`config.mk`:
```
export PLATFORM = asap7
export DESIGN_NAME = regfile_scoreboard
export DESIGN_NICKNAME = d
export VERILOG_FILES = /design/src/rtl/regfile_scoreboard.sv
export SDC_FILE = /design/constraint.sdc
export NUM_CORES = 2
export LEC_CHECK = 0
export BUFFER_PORTS_ARGS = -buffer_cell BUFx2_ASAP7_75t_R
export CORE_UTILIZATION = 56
export CORNER = WC
export DETAILED_ROUTE_END_ITERATION = 6
export GPL_TIMING_DRIVEN = 0
export PLACE_DENSITY = 0.75
export SLEW_MARGIN = 10
export SYNTH_ARGS = -nofsm -noshare
export SYNTH_HDL_FRONTEND = slang
export SYNTH_SLANG_ARGS = --single-unit
```
`constraint.sdc`:
```
# times in ps, capacitances in fF
create_clock -name clock_in -period 760 [get_ports clock_in]
set_clock_uncertainty 5 [all_clocks]
set_input_delay 76 -clock clock_in [delete_from_list [all_inputs] [get_ports clock_in]]
set_output_delay 76 -clock clock_in [all_outputs]
set_load 5 [all_outputs]
```
`src/rtl/regfile_scoreboard.sv`:
```
// regfile_scoreboard
//   Register file with two combinational read ports, two prioritised write
//   ports (A = ALU writeback, high priority; B = load return, low priority),
//   write-through bypass and a per-register pending scoreboard for RAW
//   hazard detection at decode.
//
// Ports
//   clock_in              clock, rising edge
//   reset                 asynchronous active-low reset
//   regWrite/writeReg/writeData      write port A
//   regWrite2/writeReg2/writeData2   write port B
//   readReg1/readReg2     read indices
//   readData1/readData2   combinational read data (bypassed)
//   issueValid/issueReg   mark a register pending (producer issued)
//   busy1/busy2           pending status of readReg1/readReg2
module regfile_scoreboard #(
  parameter int DATA_WIDTH = 32,
  parameter int ADDR_WIDTH = 5,
  parameter int ZERO_REG   = 1
) (
  input  logic                  clock_in,
  input  logic                  reset,
  input  logic                  regWrite,
  input  logic [ADDR_WIDTH-1:0] writeReg,
  input  logic [DATA_WIDTH-1:0] writeData,
  input  logic                  regWrite2,
  input  logic [ADDR_WIDTH-1:0] writeReg2,
  input  logic [DATA_WIDTH-1:0] writeData2,
  input  logic [ADDR_WIDTH-1:0] readReg1,
  input  logic [ADDR_WIDTH-1:0] readReg2,
  output logic [DATA_WIDTH-1:0] readData1,
  output logic [DATA_WIDTH-1:0] readData2,
  input  logic                  issueValid,
  input  logic [ADDR_WIDTH-1:0] issueReg,
  output logic                  busy1,
  output logic                  busy2
);

  localparam int DEPTH = 2 ** ADDR_WIDTH;
  localparam bit ZR    = (ZERO_REG != 0);

  logic [DATA_WIDTH-1:0] regs_q [DEPTH];
  logic [DEPTH-1:0]      pending_q;
  logic [DEPTH-1:0]      pending_d;

  logic wr_a_en;
  logic wr_b_en;
  logic issue_en;

  // Register 0 is filtered out of every state-changing path up front, so
  // storage and scoreboard never need to special-case it.
  assign wr_a_en  = regWrite   && !(ZR && (writeReg  == '0));
  assign wr_b_en  = regWrite2  && !(ZR && (writeReg2 == '0));
  assign issue_en = issueValid && !(ZR && (issueReg  == '0));

  always_ff @(posedge clock_in or negedge reset) begin
    if (!reset) begin
      for (int i = 0; i < DEPTH; i++) begin
        regs_q[i] <= '0;
      end
    end else begin
      for (int i = 0; i < DEPTH; i++) begin
        // Port A wins a collision; port B's write is dropped.
        if (wr_a_en && (writeReg == ADDR_WIDTH'(i))) begin
          regs_q[i] <= writeData;
        end else if (wr_b_en && (writeReg2 == ADDR_WIDTH'(i))) begin
          regs_q[i] <= writeData2;
        end
      end
    end
  end

  // Clear on write first, then set on issue: a new producer supersedes the
  // one completing in the same cycle.
  always_comb begin
    pending_d = pending_q;
    if (wr_a_en) pending_d[writeReg]  = 1'b0;
    if (wr_b_en) pending_d[writeReg2] = 1'b0;
    if (issue_en) pending_d[issueReg] = 1'b1;
  end

  always_ff @(posedge clock_in or negedge reset) begin
    if (!reset) begin
      pending_q <= '0;
    end else begin
      pending_q <= pending_d;
    end
  end

  // Outputs are forced low while reset is held so that bypassed write data
  // cannot leak out during reset.
  always_comb begin
    readData1 = '0;
    busy1     = 1'b0;
    if (reset && !(ZR && (readReg1 == '0))) begin
      if (wr_a_en && (writeReg == readReg1)) begin
        readData1 = writeData;
      end else if (wr_b_en && (writeReg2 == readReg1)) begin
        readData1 = writeData2;
      end else begin
        readData1 = regs_q[readReg1];
        busy1     = pending_q[readReg1];
      end
    end
  end

  always_comb begin
    readData2 = '0;
    busy2     = 1'b0;
    if (reset && !(ZR && (readReg2 == '0))) begin
      if (wr_a_en && (writeReg == readReg2)) begin
        readData2 = writeData;
      end else if (wr_b_en && (writeReg2 == readReg2)) begin
        readData2 = writeData2;
      end else begin
        readData2 = regs_q[readReg2];
        busy2     = pending_q[readReg2];
      end
    end
  end

endmodule
```
# Yosys cells after proc, flatten, opt, wreduce, memory -nomap -nowiden
# Index checks and enable logic that the tools add are counted.
[classes] n_lt_le_gt_ge=10 n_eq_ne=66 mux=95 n_bitwise=7 n_reduce_logical=118
[op_table] cell="$mux W32" n=77
[op_table] cell="$bmux W32 S5" n=2
[op_table] cell="$eq A5 B5 Y1 const B" n=32
[op_table] cell="$eq A5 B4 Y1 const B" n=16
[op_table] cell="$logic_and A1 B1 Y1" n=76
[op_table] cell="$and A32 B32 Y32" n=2
[op_table] cell="$not A32 Y32" n=2
[op_table] cell="$reduce_bool A2 Y1" n=32
[op_table] cell="$eq A5 B3 Y1 const B" n=8
[op_table] cell="$or A32 B32 Y32" n=1
[op_table] cell="$lt A5 B6 Y1 const B" n=5
[op_table] cell="$logic_not A5 Y1" n=5
[op_table] cell="$eq A5 B2 Y1 const B" n=4
[op_table] cell="$eq A5 B5 Y1" n=4
[op_table] cell="$demux W1 S5" n=3
[op_table] cell="$ge A5 B1 Y1 const B" n=3
[op_table] cell="$ge A6 B6 Y1 const B" n=2
[op_table] cell="$not A5 Y6" n=2
[op_table] cell="$mux W1" n=11
[op_table] cell="$bmux W1 S5" n=2
[op_table] cell="$eq A5 B1 Y1 const B" n=2
[op_table] cell="$logic_not A1 Y1" n=5
[word_totals] ff_bits=1056 in_bits=94

# Logic depth before layout (Yosys ltp)
[logic_depth] depth_word=11 depth_mapped=11 depth_no_buf=7

# Least setup slack after synthesis
# OpenSTA, ideal clock, no wires.
[synth_timing] path_kind="input to output" start="input readReg2[0]" end="output readData2[14]" t_arrival_ps=478.7 required_ps=679.0 path_slack_ps=200.3 cell_stages=10 n_path_buf=4 cell_sequence="BUFx3 > BUFx6f > XNOR2x2 > AND3x1 > AND4x1 > BUFx3 > NOR2x1 > BUFx2 > OA211x2 > OA21x2"
[synth_between] elab_chain_cells=7
[synth_rtl] element="from (decl)" line="30" rtl="input logic [ADDR_WIDTH-1:0] readReg2,"
[synth_rtl] element="$not A5 Y6 (implied by the code)" line="116" rtl="readData2 = regs_q[readReg2];"
[synth_rtl] element="$bmux W32 S5" line="116"
[synth_rtl] element="$mux W32 (implied by the code) (2 in a row)" line="116"
[synth_rtl] element="$mux W32" line="113" rtl="end else if (wr_b_en && (writeReg2 == readReg2)) begin"
[synth_rtl] element="$mux W32" line="111" rtl="if (wr_a_en && (writeReg == readReg2)) begin"
[synth_rtl] element="$mux W32 *" line="110" rtl="if (reset && !(ZR && (readReg2 == '0))) begin"
[synth_rtl] element="to (decl)" line="32" rtl="output logic [DATA_WIDTH-1:0] readData2,"
# Every way passes the cells marked *; elsewhere a longest branch is shown, timed or not. The select of a mux whose other input is x is not followed.

# Worst setup path in the final report
[layout_timing] start="input readReg1[1]" end="output readData1[31]"
[layout_between] elab_chain_cells=7
[layout_rtl] element="from (decl)" line="29" rtl="input logic [ADDR_WIDTH-1:0] readReg1,"
[layout_rtl] element="$not A5 Y6 (implied by the code)" line="101" rtl="readData1 = regs_q[readReg1];"
[layout_rtl] element="$bmux W32 S5" line="101"
[layout_rtl] element="$mux W32 (implied by the code) (2 in a row)" line="101"
[layout_rtl] element="$mux W32" line="98" rtl="end else if (wr_b_en && (writeReg2 == readReg1)) begin"
[layout_rtl] element="$mux W32" line="96" rtl="if (wr_a_en && (writeReg == readReg1)) begin"
[layout_rtl] element="$mux W32 *" line="95" rtl="if (reset && !(ZR && (readReg1 == '0))) begin"
[layout_rtl] element="to (decl)" line="31" rtl="output logic [DATA_WIDTH-1:0] readData1,"
# Marked as above.

==> impl_metrics.json <==
{
  "dr.pass1.iters": 7,
  "cts-root-buf": "BUFx16f",
  "p_per_area_mw_per_mm2": 4310,
  "critPathKind": "input pin to output port",
  "synth.distinct_cells": 39,
  "cpPeakStageDelay_ps": 83,
  "crit_required_ps": 679,
  "viasPerCell": 11.2,
  "gp_congestion": 0.938,
  "ys_seq_elements": 1023,
  "cap_violations": 0,
  "grt_pass1_wl_mm": 81.4,
  "antenna_cells": 0,
  "num_rows": 168,
  "grt_usage": 0.325,
  "nets": 10900,
  "rsz0062_at_grt": "yes",
  "clock_sinks": 1023,
  "antenna_left": 0,
  "fmax_mhz": 1230,
  "setup_tns_ps": -2041,
  "initial_core_util": 0.563,
  "setup_violations": 63,
  "post-dp-hpwl_mm": 49.1,
  "cts_tree": "done",
  "synth_cells": 9525,
  "syn-mean-instance-area_um2": 0.122,
  "syn_area_mm2": 0.00116,
  "critical_path_buf_inv_count": 6,
  "vias": 126000,
  "numCtsBuffers": 60,
  "die_width_um": 47.6,
  "ys_warn_count": 1,
  "vdd_drop_max_uv": 2820,
  "path_cells": "BUFx6f -> INVx2 -> BUFx3 -> AND2x2 -> BUFx4 -> BUFx4f -> AOI22x1 -> AO21x1 -> OA211x2 -> OA21x2 -> BUFx2",
  "path_delay_family": "buffers and inverters",
  "leakagePower_nw": 12100,
  "cp_slowest_cell": "BUFx4",
  "tightest_slew_ps": 303,
  "slew_headroom": 0.0545,
  "crit_path_start_kind": "input pin",
  "wirelength_mm": 65.2,
  "fin_crit_ps": 814,
  "crit_path_end_kind": "output port",
  "seq_area_frac_synth": 0.333,
  "grt_pass1_vias": 96200,
  "layout-drive-gt1-share": 0.356,
  "clk_latency_ps": 142,
  "slew_violations": 0,
  "clk_pin_slew_ps": 22,
  "drt_iter0_markers": 6710,
  "ff_latch_area_um2": 388,
  "avgRoutedWirePerCell_um": 5.81,
  "finalCritPeriodShare": 1.07,
  "grt_max_degree": 64,
  "outcome": "finished, violations left",
  "syn2layout_area_growth_pct": 9.47,
  "overflow": 0,
  "ios": 160,
  "multi_input_area_um2": 650,
  "num-fill-cells": 11300,
  "portBuffers": 112,
  "finalWorstSetupSlack_ps": -53.6,
  "worstPathMaxFanout": 10,
  "hp-class": "input pin to flip-flop",
  "core_area_mm2": 0.00207,
  "cp.arrival_ps": 733,
  "drc": 2,
  "violations": "DRC, setup timing",
  "max-clock-path-buffers": 3,
  "dieArea_mm2": 0.00227,
  "h-tree-depth": 2,
  "final_util": 0.617,
  "die_h_um": 47.6,
  "hold_viol_final": 0
}
-- layout by cell type, fill, tap and decap left out, types with 19 or more instances in the layout --
master,instances
OA21x2,917
AO221x1,420
OR2x2,42
TIEHIx1,1023
NOR2x1,660
OA211x2,1095
AND2x2,300
AO21x1,851
BUFx2,1133
BUFx6f,19
BUFx4f,25
OR3x1,280
DFFASRHQNx1,1023
AOI22x1,84
BUFx24,71
OAI21x1,101
INVx1,881
AO22x1,57
BUFx3,147
NAND2x1,1087
AO32x1,94
AND3x1,340
-- per-layer routing --
| metal | wire length, um | share of wire | global-route usage | vias to the layer above |
|---|---|---|---|---|
| M3 | 23900 | 0.37 | 0.518 | 20800 |
| M4 | 16700 | 0.26 | 0.314 | 7097 |
| M6 | 2590 | 0.040 | 0.0414 | 234 |
| M5 | 9040 | 0.14 | 0.251 | 2041 |
| M7 | 269 | 0.0041 | 0.00450 | - |
| M1 | - | - | - | 34600 |
| M2 | 12800 | 0.20 | 0.543 | 61500 |
-- metrics by stage --
stage	total power, mW	hold slack, ps	setup slack (ps)	cell area (um2)	cells
detailed placement	4.15	78.1	-90.1	1240	11100
global placement	4.18	80.3	-3681	1230	11100
finish	5.50	16.7	-53.6	1280	11200
global route	5.49	6.93	-0.120	1280	11200
floorplan	3.64	42.8	200	1210	10500
CTS	5.31	0.491	0.540	1270	11200
-- cells in the mapped netlist --
master / instances / area (um2)
AND2x2: 303 / 26.5
AND2x4: 1 / 0.146
AND3x1: 340 / 29.7
AND4x1: 10 / 1.02
AO21x1: 861 / 75.3
AO221x1: 420 / 61.2
AO222x2: 1 / 0.175
AO22x1: 57 / 7.48
AO32x1: 94 / 11.0
AO33x2: 2 / 0.292
AOI211x1: 1 / 0.175
AOI21x1: 13 / 1.52
AOI221x1: 4 / 0.816
AOI22x1: 84 / 12.2
BUFx12f: 1 / 0.262
BUFx2: 1066 / 77.7
BUFx3: 106 / 9.27
BUFx4: 1 / 0.102
BUFx4f: 3 / 0.350
BUFx6f: 9 / 1.31
DFFASRHQNx1: 1023 / 388
INVx1: 882 / 38.6
INVx2: 3 / 0.175
NAND2x1: 1088 / 95.2
NAND2x2: 1 / 0.146
NOR2x1: 662 / 57.9
NOR2x2: 1 / 0.146
OA211x2: 1095 / 128
OA21x2: 917 / 93.6
OA33x2: 2 / 0.292
OAI21x1: 101 / 11.8
OAI22x1: 10 / 1.46
OR2x2: 42 / 3.67
OR3x1: 280 / 24.5
OR4x1: 18 / 1.84
OR5x1: 2 / 0.233
TIEHIx1: 1 / 0.0437
XNOR2x2: 10 / 1.60
XOR2x2: 10 / 1.60
-- worst min-delay path, cell delays in order --
cell and delay (ps):
BUFx2 34, AND3x1 27, AO21x1 25, AO21x1 28
-- layout make-up --
type	instances	share of cell area
multi-input cells	6430	0.510
flip-flops and latches	1023	0.304
plain buffers	1185	0.0710
clock buffers	86	0.0233
well taps	421	0.00963
tie cells	1023	0.0351
inverters	885	0.0304
clock inverters	20	0.00166
repair buffers	158	0.0153
-- report_power, final --
| part | total (mW) | switching [mW] | internal, mW | leakage (nW) |
|---|---|---|---|---|
| sequential | 2.09 | 0.434 | 1.65 | 2630 |
| combinational | 2.21 | 1.06 | 1.15 | 8830 |
| clock | 1.20 | 0.505 | 0.698 | 689 |
| total | 5.50 | 1.99 | 3.49 | 12100 |
-- worst paths after layout --
check                      slack [ps]          start            end  depth (start not counted)
min                                17   writeData[4]    regs_q[260]                          4
min in group asynchronous          51          reset    regs_q[966]                          5
min reg2reg                        80  pending_q[20]  pending_q[20]                          1
max                               -54    readReg1[1]  readData1[31]                         11
max in group asynchronous         296          reset    regs_q[292]                          9
max reg2reg                       469    regs_q[862]    regs_q[862]                          3
-- sequential cells by signal, indices dropped and copies added (netlist names) --
register   cells
regs_q       992
pending_q     31
-- repair_timing --
action / in CTS / in global routing
gates resized for setup: 64 / 75
hold buffers: 14 / 0
cloned: 0 / 3
setup buffers: 2 / 7
endpoints found under the setup margin: 49 / 59
endpoints found under the hold margin: 215 / 0
pin swaps: 1 / 2
-- kinds of logic after synthesis --
logic type                after synthesis  synth area share
xor gates and xnor gates               20           0.00275
DFF                                  1023             0.333
other                                   1         0.0000375
and+or+nand+nor                      2748             0.207
AOI/OAI and AO/OA                    3662             0.348
buffers and inverters                2071             0.110
(Power assumes the default switching activity.)
